$ cat src/rtl/robs_pkg.sv
// Shared constants and FSM state encoding for the Robertson multiplier job sequencer.
package robs_pkg;

  localparam int unsigned ROBS_WIDTH     = 8;
  localparam int unsigned ROBS_TIMEOUT   = 32;
  localparam int unsigned ROBS_JOB_CNT_W = 8;
  localparam int unsigned ROBS_WDOG_W    = 8;

  typedef enum logic [1:0] {
    ST_IDLE   = 2'd0,
    ST_LAUNCH = 2'd1,
    ST_RUN    = 2'd2,
    ST_RESP   = 2'd3
  } robs_state_t;

endpackage

$ cat src/rtl/robs_timeout_counter.sv
// RUN-phase watchdog: cleared before each job, counts while enabled, flags the last allowed cycle.
module robs_timeout_counter
  import robs_pkg::*;
#(
  parameter int unsigned LIMIT = ROBS_TIMEOUT
) (
  input  logic i_clk,
  input  logic i_rst_n,
  input  logic i_clear,
  input  logic i_enable,
  output logic o_expire
);

  localparam logic [ROBS_WDOG_W-1:0] LAST = ROBS_WDOG_W'(LIMIT - 1);

  logic [ROBS_WDOG_W-1:0] r_count;

  always_ff @(posedge i_clk or negedge i_rst_n) begin
    if (!i_rst_n) begin
      r_count <= '0;
    end else if (i_clear) begin
      r_count <= '0;
    end else if (i_enable && !o_expire) begin
      r_count <= r_count + ROBS_WDOG_W'(1);
    end
  end

  assign o_expire = (r_count == LAST);

endmodule

$ cat src/rtl/robs_mult_sequencer.sv
// Job sequencer for the Robertson multiplier: accepts an operand pair, restarts the
// control unit, waits for done (or a watchdog timeout) and holds the result until taken.
module robs_mult_sequencer
  import robs_pkg::*;
#(
  parameter int unsigned WIDTH   = ROBS_WIDTH,
  parameter int unsigned TIMEOUT = ROBS_TIMEOUT
) (
  input  logic                      clk,
  input  logic                      reset,
  input  logic                      req_valid,
  input  logic [WIDTH-1:0]          req_x,
  input  logic [WIDTH-1:0]          req_y,
  output logic                      req_ready,
  output logic                      mul_start,
  output logic [WIDTH-1:0]          mul_x,
  output logic [WIDTH-1:0]          mul_y,
  input  logic                      mul_done,
  input  logic [2*WIDTH-1:0]        mul_product,
  output logic                      rsp_valid,
  input  logic                      rsp_ready,
  output logic [2*WIDTH-1:0]        rsp_product,
  output logic                      rsp_err,
  output logic                      busy,
  output logic [ROBS_JOB_CNT_W-1:0] job_count
);

  robs_state_t                r_state;
  robs_state_t                w_next;
  logic                       r_req_ready;
  logic                       r_mul_start;
  logic                       r_rsp_valid;
  logic                       r_busy;
  logic [WIDTH-1:0]           r_mul_x;
  logic [WIDTH-1:0]           r_mul_y;
  logic [2*WIDTH-1:0]         r_rsp_product;
  logic                       r_rsp_err;
  logic [ROBS_JOB_CNT_W-1:0]  r_job_count;

  logic w_accept;
  logic w_rsp_fire;
  logic w_expire;
  logic w_wd_clear;
  logic w_wd_enable;

  assign w_accept    = r_req_ready && req_valid;
  assign w_rsp_fire  = (r_state == ST_RESP) && rsp_ready;
  assign w_wd_clear  = (r_state == ST_LAUNCH);
  assign w_wd_enable = (r_state == ST_RUN);

  robs_timeout_counter #(
    .LIMIT (TIMEOUT)
  ) u_wdog (
    .i_clk    (clk),
    .i_rst_n  (reset),
    .i_clear  (w_wd_clear),
    .i_enable (w_wd_enable),
    .o_expire (w_expire)
  );

  // mul_done is only looked at in RUN so a done left over from the last job is ignored.
  always_comb begin
    w_next = r_state;
    case (r_state)
      ST_IDLE:   if (w_accept) w_next = ST_LAUNCH;
      ST_LAUNCH: w_next = ST_RUN;
      ST_RUN:    if (mul_done || w_expire) w_next = ST_RESP;
      ST_RESP:   if (rsp_ready) w_next = ST_IDLE;
      default:   w_next = ST_IDLE;
    endcase
  end

  // Status outputs are registered from the next state so they carry no input-to-output
  // path; their reset values give the "held in reset" view (mul_start high, not ready).
  always_ff @(posedge clk or negedge reset) begin
    if (!reset) begin
      r_state       <= ST_IDLE;
      r_req_ready   <= 1'b0;
      r_mul_start   <= 1'b1;
      r_rsp_valid   <= 1'b0;
      r_busy        <= 1'b0;
      r_mul_x       <= '0;
      r_mul_y       <= '0;
      r_rsp_product <= '0;
      r_rsp_err     <= 1'b0;
      r_job_count   <= '0;
    end else begin
      r_state     <= w_next;
      r_req_ready <= (w_next == ST_IDLE);
      r_mul_start <= (w_next == ST_LAUNCH);
      r_rsp_valid <= (w_next == ST_RESP);
      r_busy      <= (w_next != ST_IDLE);

      if (w_accept) begin
        r_mul_x <= req_x;
        r_mul_y <= req_y;
      end

      // A done in the expiring cycle still wins over the timeout.
      if (r_state == ST_RUN) begin
        if (mul_done) begin
          r_rsp_product <= mul_product;
          r_rsp_err     <= 1'b0;
        end else if (w_expire) begin
          r_rsp_product <= '0;
          r_rsp_err     <= 1'b1;
        end
      end

      if (w_rsp_fire) begin
        r_job_count <= r_job_count + ROBS_JOB_CNT_W'(1);
      end
    end
  end

  assign req_ready   = r_req_ready;
  assign mul_start   = r_mul_start;
  assign mul_x       = r_mul_x;
  assign mul_y       = r_mul_y;
  assign rsp_valid   = r_rsp_valid;
  assign rsp_product = r_rsp_product;
  assign rsp_err     = r_rsp_err;
  assign busy        = r_busy;
  assign job_count   = r_job_count;

endmodule
$ cat config.mk
export PLATFORM = ihp-sg13g2
export DESIGN_NAME = robs_mult_sequencer
export DESIGN_NICKNAME = d
export VERILOG_FILES = /design/src/rtl/robs_pkg.sv /design/src/rtl/robs_timeout_counter.sv /design/src/rtl/robs_mult_sequencer.sv
export SDC_FILE = /design/constraint.sdc
export NUM_CORES = 1
export LEC_CHECK = 0
export BUFFER_PORTS_ARGS = -buffer_cell sg13g2_buf_2
export CAP_MARGIN = 20
export CORE_UTILIZATION = 51
export CTS_CLUSTER_DIAMETER = 100
export DETAILED_ROUTE_END_ITERATION = 7
export GPL_TIMING_DRIVEN = 0
export PLACE_DENSITY_LB_ADDON = 0.08
export SLEW_MARGIN = 20
export SYNTH_ARGS = -nofsm -noshare
export SYNTH_HDL_FRONTEND = slang
export SYNTH_HIERARCHICAL = 1
export SYNTH_SLANG_ARGS = --single-unit
$ cat constraint.sdc
create_clock -name clk -period 1.5 [get_ports clk]
set_input_delay 0.075 -clock clk [delete_from_list [all_inputs] [get_ports clk]]
set_output_delay 0.075 -clock clk [all_outputs]
set_load 0.02 [all_outputs]
==> results.md, run 1 <==
Clock tree:
- Counting the buffers created by CTS gives 9.
- The root buffer cell chosen for the clock tree is buf_4.
- The clock latency of the later-clocked register in the worst-skew pair is 0.23 ns.
- The H-tree was split into 3 levels.
- The clock-pin slew on the worst setup and hold paths is 0.05 ns.
- The TritonCTS clock tree is built.
- The maximum root-to-sink buffer count is 2.
- The CTS sink count is between 50 and 60.

Power:
- The static power due to leakage is 195 nW.
- Across the VDD grid, the largest voltage drop is 7890 uV.
- The post-layout total power is ~5 mW.
- Power spread over the standard cell area amounts to 957 nW/um^2.

Placement:
- Buffers placed on the I/O ports in this run total 81.
- The congestion estimate from routability-driven global placement came to between 0.5 and 0.6.
- The wire-length estimate of the detail-placed layout is between 6000 and 7000 microns.
- The area after detailed placement is approximately 5100 sq um.

Global route:
- Entering global routing, the biggest net connects 9 pins.
- The global router's overall resource usage is 0.0691.
- The leftover overflow at the end of global routing is 0.
- The number of global-route vias before repair is 1,855.
- The wire length of the first global-routing pass is approximately 12,000 microns.
- The initial antenna violation count came to 0.

Yosys:
- Of the post-synthesis cell area, the dominant cell type holds 0.639.
- dfrbpq_1 takes more of the synthesized area than any other cell.
- During synthesis, Yosys emitted a total of 4 warnings.
- The post-synthesis instance total is roughly 200.
- Yosys attributes the largest share of cell area to dfrbpq_1 64%, mux2_1 7.7%, a21o_1 4.8%, nor2_1 3.8%, inv_1 2.7%.
- The average instance in the mapped netlist occupies roughly 21 sq um.
- The part of the Yosys area used for sequential elements is 0.639.
- In the synthesized netlist, the cells that appear most often are 55 x dfrbpq_1, 22 x nor2_1, 21 x inv_1.
- The number of distinct library cell variants in the gate-level netlist after synthesis is 26.
- The primary flip-flop cell chosen by synthesis mapping is dfrbpq_1.
- The cell area after synthesis is between 4000 and 5000 sq um.
- By instance count, the leading cell after synthesis is dfrbpq_1.
- When the netlist entered floorplanning its net count stood at 238.
- The synthesized design contains 55 register bits.

Cells and area:
- The diode insertion count for antenna repair is 0.
- The utilization after layout is 0.666.
- The signed area change from the synthesized netlist to the final layout is 24.0%.
- The proportion of layout cells with a drive suffix above 1 is 0.318.
- The cell area after layout is between 5000 and 6000 sq um.
- The final net count is roughly 350.

Min path:
- The startpoint of the worst hold path is mul_done.
- The worst hold path belongs to the class input pin to flop.
- The cell depth of the worst hold path is 2.
- The worst min-delay path endpoint is rsp_err$_DFFE_PN0P_.

Route:
- The average wire length per cell after detail routing is 24.7 microns.
- The final layout contains routed wiring with a total length of approximately 7700 microns.
- The post-detailed-route count of antenna-violating nets is 0.
- The detailed router placed 1,706 vias in this run.
- The detailed-route vias per instance is approximately 5.5.
- The iteration-0 DRC count of the detailed router is 87.
- The number of detailed-route iterations in the first pass is 4.
- For this run, design rule violations remaining after detail routing come to 0.

Critical path:
- STA classifies the critical path endpoint as a flop.
- Along the worst path, the maximum fanout reaches 8.
- Measured in cells, the most critical reg-to-reg path has a length of 8.
- STA classifies the critical path startpoint as a flop.
- The type of the worst setup path is flop to flop.
- Data arrives at the worst endpoint at between 1 and 1.5 ns.
- The critical path launch point is u_wdog/r_count[5]$_DFFE_PN0P_.
- At the worst endpoint, the required time is between 1.5 and 2 ns.
- The worst register-to-register path begins at u_wdog/r_count[5]$_DFFE_PN0P_.
- The worst reg2reg path endpoint is rsp_product[2]$_DFFE_PN0P_.
- The reg2reg setup slack is roughly 0.19 ns.

Timing:
- The final hold slack is approximately 0.015 ns.
- After routing, the total negative slack on setup checks comes to 0 ns.
- The max-fanout violation count was 0.
- The normalized max-slew margin is 0.894.
- The number of pins exceeding their max-slew limit in the final report is 0.
- The largest clock skew in the final design is between 0.004 and 0.005 ns.
- The final setup violation count is 0.
- Setup repair after global routing left no endpoint under its margin.
- For the pin with the worst max-slew slack, the measured transition is roughly 0.27 ns.
- The routed design could run at a clock period as short as roughly 1.3 ns.
- The fmax is about 760 MHz.
- The final count of hold timing violations is 0.
- Dividing the final minimum period by the clock period gives 0.873.

Floorplan:
- The floorplan row count is 23.
- The total die area is ~16,000 sq um.
- In this run the vertical extent of the chip is between 100 and 150 microns.
- 82 I/O pins were placed.
- For this configuration, the core starts out at a cell density of 0.537.
- The placeable core region is between 7000 and 8000 sq um.
- The horizontal extent of the die is about 130 microns.
- The flow inserted 0 tap cells.

Outcome:
- The flow ran to the end, and the final reports show no timing, DRC or antenna violations.

Job:
- Across the run, the number of max-cap violations was 0.
## power breakdown
part,internal (mW),total (mW),switching [mW]
Clock,0.223,0.520,0.296
Sequential,2.81,3.05,0.237
Combinational,0.672,1.44,0.763
Total,3.71,5.00,1.30
## flip-flops by register name, indices dropped and copies added, names as in the netlist, 2 cells and up
name            count
job_count           8
mul_x               8
mul_y               8
r_state             2
rsp_product        16
u_wdog/r_count      8
## logic make-up (layout without fill, tap and decap cells)
logic type | after synthesis | count (layout) | share of synthesized area
multiplexers | 18 | 18 | 0.0775
flip-flops | 55 | 55 | 0.639
buffers and inverters | 28 | 138 | 0.0426
AO/OA/AOI/OAI | 30 | 30 | 0.0783
AND/OR/NAND/NOR | 62 | 62 | 0.135
XOR/XNOR | 8 | 8 | 0.0276
## layer usage
metal | routed length, microns | vias up | GRT usage
Metal5 | 0 | - | 0
Metal4 | 18 | 0 | 0
Metal3 | 3640 | 8 | 0.113
Metal2 | 4040 | 762 | 0.170
Metal1 | - | 936 | -
## stage by stage
stage	cells	worst slack (ns)
global route	311	0.0438
CTS	308	0.00191
global placement	282	0.298
finish	311	0.190
detailed placement	298	-0.00594
floorplan	201	0.449
## layout by cell type (no fill, tap or decap)
| master | n |
|---|---|
| a21o_1 | 16 |
| a21oi_1 | 10 |
| and2_1 | 3 |
| and3_1 | 3 |
| and4_1 | 3 |
| buf_1 | 19 |
| buf_2 | 87 |
| buf_4 | 10 |
| dfrbpq_1 | 55 |
| inv_1 | 22 |
| mux2_1 | 18 |
| nand2_1 | 6 |
| nand2b_1 | 1 |
| nand3_1 | 6 |
| nand3b_1 | 2 |
| nand4_1 | 1 |
| nor2_1 | 22 |
| nor2b_1 | 4 |
| nor2b_2 | 1 |
| nor3_1 | 6 |
| nor3_2 | 1 |
| nor4_1 | 2 |
| o21ai_1 | 4 |
| or4_1 | 1 |
| xnor2_1 | 5 |
| xor2_1 | 3 |
## final cells by class
class	instances	area, sq um
flip-flops and latches	55	2690
fillers	383	2620
multi-input cells	118	1340
repair buffers	100	876
clock buffers	9	131
inverters	21	114
plain buffers	7	65.3
clock inverters	1	5.44
## worst max-delay path, cell delays in order (launching register included)
cell and delay [ns]:
dfrbpq_1 0.23, nor3_2 0.17, and4_1 0.20, o21ai_1 0.07, buf_2 0.09, buf_2 0.11, buf_4 0.10, buf_2 0.11
a21o_1 0.12
## how the worst max path moves through the flow
stage | end | slack [ns] | cells past startpoint
2_1_floorplan | u_wdog/r_count[7]$_DFFE_PN0P_ | 0.45 | 4
6_report | rsp_product[2]$_DFFE_PN0P_ | 0.19 | 8
4_1_cts | rsp_product[2]$_DFFE_PN0P_ | 0.002 | 8
5_1_grt | rsp_product[3]$_DFFE_PN0P_ | 0.04 | 8
3_3_place_gp | rsp_product[13]$_DFFE_PN0P_ | 0.30 | 6
3_5_place_dp | rsp_product[4]$_DFFE_PN0P_ | -0.006 | 8
## timing repair
| item | CTS | global route |
|---|---|---|
| gates resized for setup | 0 | 2 |
| pin swaps | 1 | 2 |
| setup endpoints to repair | 6 | 8 |
| setup buffers | 0 | 3 |
| hold buffers | 0 | 0 |
No activity file was read; power rests on OpenSTA's default activity.
==> run 2, diff against run 1 <==
--- a/config.mk
+++ b/config.mk
@@ -7,10 +7,11 @@
 export LEC_CHECK = 0
 export BUFFER_PORTS_ARGS = -buffer_cell sg13g2_buf_2
 export CAP_MARGIN = 20
-export CORE_UTILIZATION = 51
+export CORE_UTILIZATION = 46
 export CTS_CLUSTER_DIAMETER = 100
 export DETAILED_ROUTE_END_ITERATION = 7
 export GPL_TIMING_DRIVEN = 0
+export MAX_ROUTING_LAYER = Metal4
 export PLACE_DENSITY_LB_ADDON = 0.08
 export SLEW_MARGIN = 20
 export SYNTH_ARGS = -nofsm -noshare
==> constraint.sdc (replaced) <==
create_clock -name clk -period 1.2 [get_ports clk]
set_input_delay 0.06 -clock clk [delete_from_list [all_inputs] [get_ports clk]]
set_output_delay 0.06 -clock clk [all_outputs]
set_load 0.02 [all_outputs]
==> run 2 against run 1 <==
Register-to-register slack worse by 0.13 ns. Maximum frequency up 15%. Critical path depth unchanged. Final area up 4.2%. Die area up 7.8%. Combinational power up 33%. Sequential share of layout area down 1.9 points. Final cell count up 6.4%. Sequential power up 25%. Clock skew up 0.0024 ns. Flip-flop and latch count unchanged. Global-route usage up 2.0 points. Critical path type unchanged. Highest routed layer unchanged.
==> results.md, run 2 (synthesized netlist as in run 1, its figures left out) <==
Outcome:
- The run finished with clean final reports.

Route:
- The wire length reported by the detailed router is 7980 microns (+3.7%).
- The detailed-route vias per instance is 5.38 (-1.9%).
- The iteration-0 DRC count of the detailed router is 47 (-46%).
- The total DRC errors in the routed layout was 0 (unchanged).
- The wire length on Metal2 came to 4130 microns (+2.2%).
- The highest routed metal layer is Metal4.
- The number of detailed-route iterations in the first pass was 4 (unchanged).
- The post-detailed-route count of antenna-violating nets is 0 (unchanged).
- The detailed-routed wire length on Metal3 is 3770 microns (+3.6%).
- The average wire length per cell after detail routing is 24.1 microns (-2.6%).
- The detailed-route via count is 1,782 (+4.5%).
- The Metal4 routed wirelength is 84 microns (+370%).

Global route:
- The global router's overall resource usage was 0.0891 (+0.0200).
- The wire length of the first global-routing pass was 12,200 microns (+2.0%).
- The leftover overflow at the end of global routing is 0 (unchanged).
- The pin count of the biggest net entering global routing was 9 (unchanged).
- The initial antenna violation count is 0 (unchanged).
- The number of global-route vias before repair came to 1,937 (+4.4%).

Timing:
- The fmax was 880 MHz (+15%).
- The final setup violation count came to 0 (unchanged).
- The largest clock skew in the final design is 0.00657 ns (+0.00243 ns).
- The normalized max-slew margin came to 0.897 (+0.00228).
- The final cycle utilization of the critical path is 0.947 (+0.0737).
- The final critical delay including setup and external delays is 1.14 ns (-0.174 ns).
- The max-fanout violation count is 0 (unchanged).
- The number of pins exceeding their max-slew limit in the final report was 0 (unchanged).
- Setup repair after global routing left no endpoint under its margin.
- The actual transition at the worst max-transition pin is 0.259 ns (-0.00572 ns).
- The final count of hold timing violations is 0 (unchanged).

Cells and area:
- The leading cell type in the layout, fill and taps excluded is buf_2.
- The library cells used most frequently in the layout, excluding fill and tap cells, are 88 x buf_2, 49 x dfrbpq_1, 34 x buf_1, 22 x nor2_1, 22 x inv_1.
- The cell area after layout is 5450 sq um (+4.2%).
- The diode insertion count for antenna repair came to 0 (unchanged).
- The area of combinational cells with multiple inputs was 1340 sq um (+0.14%).
- The flip-flop count of the largest register after layout was 16 (unchanged).
- The signed area change from the synthesized netlist to the final layout is 29.2%.
- The sequential cell area came to 2710 sq um (+0.40%).
- The fill cell instance count of the final layout is 449 (+17%).
- The proportion of layout cells with a drive suffix above 1 was 0.329 (+0.0110).
- The final net count is 369 (+5.7%).

Power:
- The net switching component of the power was 1.66 mW (+28%).
- The maximum VDD drop is 12,500 uV (+59%).
- The proportion of power drawn by the clock network is 0.103 (about the same).
- The cell-internal power was 4.73 mW (+28%).
- The power density over the cells was 1170 nW/um^2 (+23%).
- The combinational share of power was 0.300 (+0.013).
- The part of the power in registers is 0.597 (-0.012).
- The share of total power consumed by net switching is 0.260 (+0.000624).
- The static power due to leakage was 231 nW (+19%).
- The post-layout total power is 6.39 mW (+28%).

Floorplan:
- The horizontal extent of the die came to 131 microns (+3.8%).
- The total die area is 17,100 sq um (+7.8%).
- The overall die height was 131 microns (+3.8%).
- The tapcell count is 0 (unchanged).
- The placeable core region was 8620 sq um (+9.9%).
- The floorplan row count came to 24 (+4.3%).
- The initial cell density of the core came to 0.489 (-0.0484).
- The top-level port count is 82 (unchanged).

Clock tree:
- The tree is rooted in a buf_4.
- The clock latency of the later-clocked register in the worst-skew pair is 0.23 ns (about the same).
- The total clock buffers created by CTS came to 9 (unchanged).
- The TritonCTS clock tree is built.
- The maximum root-to-sink buffer count is 2 (unchanged).
- The CTS sink count came to 55 (unchanged).
- The depth of the CTS H-tree was 3 (unchanged).
- The clock-pin slew on the worst setup and hold paths is 0.05 ns (about the same).

Critical path:
- The worst setup path is captured at a flop.
- The arrival time at the worst endpoint is 1.25 ns (-0.18 ns).
- The data required time of the critical path is 1.32 ns (-0.30 ns).
- STA classifies the critical path startpoint as a flop.
- The worst-path maximum fanout is 8 (unchanged).
- The critical path in this run is classified as flop to flop.
- The reg2reg setup slack came to 0.06 ns (-0.13 ns).

Job:
- The number of maximum-capacitance violations is 0 (unchanged).

Placement:
- The weighted congestion reported at the end of routability-driven placement was 0.687 (+29%).
- The area after detailed placement is 5060 sq um (-0.14%).
- The count of input and output buffers is 81 (unchanged).
- The total half-perimeter wirelength after legalization and detailed placement is 6050 microns (+0.74%).

Min path:
- The min-delay analysis places its worst path in the category input pin to flop.
[run 2: cell types whose count changed in the layout (fill, tap and decap cells not counted)]
cell | previous run | this run
buf_2 | 87 | 88
dfrbpq_2 | 0 | 6
and2_1 | 3 | 2
buf_1 | 19 | 34
dlygate4sd3_1 | 0 | 2
and2_2 | 0 | 1
dfrbpq_1 | 55 | 49
buf_8 | 0 | 3
buf_4 | 10 | 9
[run 2: repair_timing]
action                                 CTS  global route
setup endpoints to repair               17            17
hold buffers                             1             1
pin swaps                                2             4
gates resized for setup                  8             8
endpoints found under the hold margin    1             1
setup buffers                            2            20
[run 2: layer usage]
| layer | up-vias | track usage |
|---|---|---|
| Metal2 | 794 | 0.157 |
| Metal4 | 0 | 0 |
| Metal1 | 973 | - |
| Metal5 | - | - |
| Metal3 | 15 | 0.105 |
[run 2: worst paths after layout]
path	start	to	cells after the start
max	u_wdog/r_count[5]$_DFFE_PN0P_	rsp_product[3]$_DFFE_PN0P_	8
min	req_y[1]	mul_y[1]$_DFFE_PN0P_	2
max reg2reg	u_wdog/r_count[5]$_DFFE_PN0P_	rsp_product[3]$_DFFE_PN0P_	8
min reg2reg	job_count[7]$_DFFE_PN0P_	job_count[7]$_DFFE_PN0P_	1
max in group asynchronous	reset	rsp_product[4]$_DFFE_PN0P_	3
min in group asynchronous	reset	u_wdog/r_count[0]$_DFFE_PN0P_	2
[run 2: worst max-delay path, cell delays in order, from the launching register on]
cell and delay (ns):
dfrbpq_2 0.21, nor3_2 0.12, and4_1 0.18, o21ai_1 0.07, buf_2 0.09, buf_8 0.08, buf_8 0.08, buf_8 0.08
a21o_1 0.12
[run 2: cell type report]
class | count | share of cell area
Timing Repair Buffer | 120 | 0.197
Buffer | 7 | 0.0137
Clock inverter | 1 | 0.000999
Clock buffer | 9 | 0.0240
Sequential cell | 55 | 0.497
Inverter | 21 | 0.0210
Multi-Input combinational cell | 118 | 0.247
[run 2: power groups by stage]
| stage | Sequential, mW | Combinational, mW | Clock, mW |
|---|---|---|---|
| 2_1_floorplan | 4.18 | 0.682 | 0 |
| 3_3_place_gp | 3.84 | 1.76 | 0 |
| 3_5_place_dp | 3.85 | 1.81 | 0 |
| 4_1_cts | 3.82 | 1.84 | 0.677 |
| 5_1_grt | 3.89 | 2.09 | 0.741 |
| 6_report | 3.82 | 1.92 | 0.657 |
[run 2: stage by stage]
step	std cells	setup WS (ns)	hold slack [ns]	setup TNS, ns	util
6_report	331	0.0635	0.0173	0	0.632
5_1_grt	331	0.000705	0.000643	0	0.632
4_1_cts	310	0.00204	0.00947	0	0.609
3_5_place_dp	297	-0.271	0.229	-2.14	0.587
3_3_place_gp	282	-0.00828	0.218	-0.0524	0.574
2_1_floorplan	201	0.149	0.132	0	-
==> run 3, diff against run 2 <==
--- a/config.mk
+++ b/config.mk
@@ -5,6 +5,7 @@
 export SDC_FILE = /design/constraint.sdc
 export NUM_CORES = 1
 export LEC_CHECK = 0
+export ABC_AREA = 1
 export BUFFER_PORTS_ARGS = -buffer_cell sg13g2_buf_2
 export CAP_MARGIN = 20
 export CORE_UTILIZATION = 46
@@ -16,5 +17,4 @@
 export SLEW_MARGIN = 20
 export SYNTH_ARGS = -nofsm -noshare
 export SYNTH_HDL_FRONTEND = slang
-export SYNTH_HIERARCHICAL = 1
 export SYNTH_SLANG_ARGS = --single-unit
==> run 3 against run 2 <==
Synthesized area fell by 0.99%. Via count is 4.0% higher. Wire length up 4.2%. Sequential power decreased by 1%. Non-clock buffer count up 4. Sequential share of layout area is 1.5 points lower. Register-to-register slack improved by 0.09 ns. Maximum frequency rose by 8.8%. Largest cell class unchanged.
==> results.md, run 3 <==
Yosys:
- The number of distinct library cell variants in the gate-level netlist after synthesis was 21 (-19%).
- The share of Yosys cell area claimed by the top area cell type was 0.646 (+0.00639).
- The mean area per synthesized cell is 19.7 sq um (-6.1%).
- The cell area after synthesis is 4170 sq um (-0.99%).
- The post-synthesis instance total is 212 (+5.5%).
- The flip-flop and latch count after synthesis is 55 (unchanged).
- The part of the Yosys area used for sequential elements is 0.646 (+0.00639).
- The net count of the mapped netlist came to 249 (+4.6%).
- The primary flip-flop cell chosen by synthesis mapping is dfrbpq_1.
- The count of synthesis-stage warnings from yosys is 1 (-3).
- The largest area contributor in the synthesized netlist is dfrbpq_1.
- Ranked by total cell area, the synthesized netlist is headed by dfrbpq_1 65%, mux2_1 7.0%, nand2_1 5.7%, o21ai_1 4.3%, inv_1 3.9%.
- In the post-synthesis netlist, the cell with the most instances is dfrbpq_1.
- By count the netlist is led by 55 x dfrbpq_1, 33 x nand2_1, 30 x inv_1.

Critical path:
- The type of destination of the critical path is a flop.
- The reg2reg setup slack is 0.16 ns (+0.09 ns).
- For this design, the slowest cell found on the critical path is dfrbpq_2.
- The highest cell delay on the worst timing path is 0.21 ns (about the same).
- The number of cells traversed by the worst register-to-register path is 9 (+1).
- Walking the worst path, the cells encountered are inv_2, nor2_2, inv_2, nor2_2, buf_4, buf_2, buf_2, nand2_1, o21ai_1.
- The worst-path maximum fanout is 8 (unchanged).
- The data required time of the critical path was 1.30 ns (-0.02 ns).
- The category of the worst setup path launch point is a flop.
- The arrival time at the worst endpoint is 1.15 ns (-0.10 ns).
- The worst reg2reg path endpoint is rsp_product[8]$_DFFE_PN0P_.
- By startpoint and endpoint, the worst setup path is classified as flop to flop.
- In this run the critical register-to-register path is launched from r_state[1]$_DFF_PN0_.

Route:
- The wire length reported by the detailed router is 8320 microns (+4.2%).
- The post-detailed-route count of antenna-violating nets is 0 (unchanged).
- The average wire length per cell after detail routing is 23.8 microns (-1.5%).
- The Metal4 routed wirelength was 46 microns (-45%).
- The wire length on Metal2 was 4780 microns (+16%).
- The detailed-routed wire length on Metal3 is 3490 microns (-7.4%).
- The detailed-route vias per instance is 5.30 (-1.6%).
- The iteration-0 DRC count of the detailed router came to 120 (+160%).
- The total DRC errors in the routed layout came to 0 (unchanged).
- The detailed-route via count is 1,854 (+4.0%).
- The number of detailed-route iterations in the first pass is 4 (unchanged).

Power:
- The static power due to leakage is 225 nW (-2.5%).
- The post-layout total power is 6.41 mW (+0.24%).
- The share of total power consumed by net switching is 0.269 (+0.00904).
- The cell-internal power is 4.69 mW (-0.99%).
- The combinational share of power is 0.308 (+0.008).
- The maximum VDD drop is 10,300 uV (-18%).
- The proportion of power drawn by the clock network is 0.101 (-0.002).
- The power density over the cells is 1140 nW/um^2 (-2.6%).
- The net switching component of the power is 1.72 mW (+3.7%).
- The part of the power in registers is 0.590 (-0.007).

Global route:
- The number of global-route vias before repair is 1,995 (+3.0%).
- The wire length of the first global-routing pass is 13,000 microns (+6.4%).
- The initial antenna violation count is 0 (unchanged).
- The global router's overall resource usage is 0.0960 (+0.00691).
- The leftover overflow at the end of global routing came to 0 (unchanged).
- The pin count of the biggest net entering global routing is 9 (unchanged).

Min path:
- For hold timing, the worst endpoint is mul_y[2]$_DFFE_PN0P_.
- The startpoint of the worst hold path is req_y[2].
- The cell depth of the worst hold path is 2 (unchanged).
- The worst hold path belongs to the class input pin to flop.

Outcome:
- The flow ran to the end, and the final reports show no timing, DRC or antenna violations.

Clock tree:
- The cell sitting at the root of the clock tree is a buf_4.
- The clock latency of the later-clocked register in the worst-skew pair is 0.24 ns (about the same).
- The total clock buffers created by CTS came to 9 (unchanged).
- The maximum root-to-sink buffer count is 2 (unchanged).
- The CTS sink count is 55 (unchanged).
- The clock-pin slew on the worst setup and hold paths came to 0.05 ns (about the same).
- TritonCTS built the clock tree.
- The depth of the CTS H-tree is 3 (unchanged).

Cells and area:
- The library cells used most frequently in the layout, excluding fill and tap cells, are 83 x buf_2, 52 x dfrbpq_1, 31 x nand2_1, 30 x inv_1, 25 x buf_1.
- The final instance count without filler cells was 350 (+5.7%).
- The diode insertion count for antenna repair is 0 (unchanged).
- The area growth from synthesis to layout is 34.3%.
- The fill cell instance count of the final layout is 429 (-4.5%).
- The flip-flop count of the largest register after layout came to 16 (unchanged).
- The final net count is 388 (+5.1%).
- The proportion of layout cells with a drive suffix above 1 is 0.320 (-0.00931).
- The utilization after layout is 0.654 (+0.0218).
- The leading cell type in the layout, fill and taps excluded is buf_2.

Timing:
- The final hold slack was 0.0156 ns (-0.00169 ns).
- The final cycle utilization of the critical path is 0.870 (-0.0769).
- The fmax was 958 MHz (+8.8%).
- The largest clock skew in the final design is 0.00392 ns (-0.00265 ns).
- The max-fanout violation count is 0 (unchanged).
- Setup repair after global routing left no endpoint under its margin.
- The final critical delay including setup and external delays came to 1.04 ns (-0.0923 ns).
- The actual transition at the worst max-transition pin is 0.248 ns (-0.0110 ns).
- The sum of negative setup slack is 0 ns (unchanged).
- The final setup violation count was 0 (unchanged).
- The number of pins exceeding their max-slew limit in the final report is 0 (unchanged).
- The final count of hold timing violations was 0 (unchanged).
- The normalized max-slew margin is 0.901 (+0.00440).

Floorplan:
- The floorplan row count was 24 (unchanged).
- The overall die height came to 130 microns (-0.36%).
- The horizontal extent of the die is 130 microns (-0.36%).
- The initial cell density of the core came to 0.486 (-0.00238).
- The placeable core region was 8580 sq um (-0.51%).
- The total die area was 17,000 sq um (-0.73%).
- The tapcell count is 0 (unchanged).
- The top-level port count is 82 (unchanged).

Placement:
- The weighted congestion reported at the end of routability-driven placement is 0.650 (-5.4%).
- The total instance count after detailed placement is 307 (+3.4%).
- The count of input and output buffers came to 81 (unchanged).
- The total half-perimeter wirelength after legalization and detailed placement is 6140 microns (+1.6%).

Job:
- The number of maximum-capacitance violations is 0 (unchanged).
run 3: cell types whose count changed after synthesis, moves of 3 or more:
cell	change
inv_1	+9
nor3_2	+3
o21ai_1	+16
and3_1	-3
a21o_1	-16
a21oi_1	-4
nand3_1	+5
and2_1	-3
buf_2	-3
inv_2	+3
nand2_1	+27
nor2_1	-14
and4_1	-3
run 3: logic make-up (layout without fill, tap and decap cells):
logic type,after synthesis,count (layout),synth area share
AO/OA/AOI/OAI,26,26,0.0565
XOR/XNOR,8,8,0.0278
buffers and inverters,36,174,0.0539
flip-flops,55,55,0.646
multiplexers,16,16,0.0696
AND/OR/NAND/NOR,71,71,0.147
run 3: layout make-up:
cell class              count  area (sq um)  area share
flip-flops and latches     55          2700       0.482
plain buffers               3          39.9     0.00712
repair buffers            128          1280       0.229
inverters                  33           187      0.0333
clock inverters             1          5.44    0.000971
multi-input cells         121          1260       0.225
clock buffers               9           131      0.0233
run 3: worst max path at each step:
| stage | start | slack [ns] | end | depth (start not counted) |
|---|---|---|---|---|
| after floorplan | job_count[0]$_DFFE_PN0P_ | 0.25 | job_count[7]$_DFFE_PN0P_ | 6 |
| after global placement | r_state[1]$_DFF_PN0_ | 0.1 | rsp_product[8]$_DFFE_PN0P_ | 6 |
| after detailed placement | r_state[1]$_DFF_PN0_ | -0.16 | rsp_product[8]$_DFFE_PN0P_ | 10 |
| after CTS | r_state[1]$_DFF_PN0_ | 0.01 | rsp_product[8]$_DFFE_PN0P_ | 10 |
| after global routing | u_wdog.r_count[0]$_DFFE_PN0P_ | 0.03 | rsp_product[8]$_DFFE_PN0P_ | 7 |
| final | r_state[1]$_DFF_PN0_ | 0.16 | rsp_product[8]$_DFFE_PN0P_ | 9 |
run 3: critical path: cells and delay by family, from the launching register on:
kind / cells / cell delay [ns]
flip-flops: 1 / 0.21
buffers and inverters: 5 / 0.43
AND/OR/NAND/NOR: 3 / 0.23
AO/OA/AOI/OAI: 1 / 0.05
run 3: through the flow:
stage,worst slack (ns),cell area [sq um]
final,0.156,5610
after detailed placement,-0.161,5010
after global placement,0.0974,4910
after CTS,0.0133,5440
after global routing,0.0259,5610
after floorplan,0.249,4170
run 3: power groups by stage:
stage / clock (mW) / combinational (mW) / sequential, mW
finish: 0.650 / 1.98 / 3.78
global route: 0.727 / 2.18 / 3.84
CTS: 0.669 / 1.93 / 3.77
detailed placement: 0 / 1.87 / 3.80
global placement: 0 / 1.81 / 3.78
floorplan: 0 / 0.739 / 4.13
run 3: layer usage:
metal / share of wire / up-vias / track usage
Metal2: 0.57 / 834 / 0.177
Metal4: 0.0055 / 0 / 0
Metal5: 0 / - / -
Metal1: - / 1006 / -
Metal3: 0.42 / 14 / 0.107
run 3: what timing repair did:
item	in CTS	in global routing
pin swaps	2	3
endpoints found under the setup margin	8	9
gates cloned	0	0
setup buffers	3	10
hold buffers	16	4
endpoints found under the hold margin	16	4
gates resized for setup	3	9
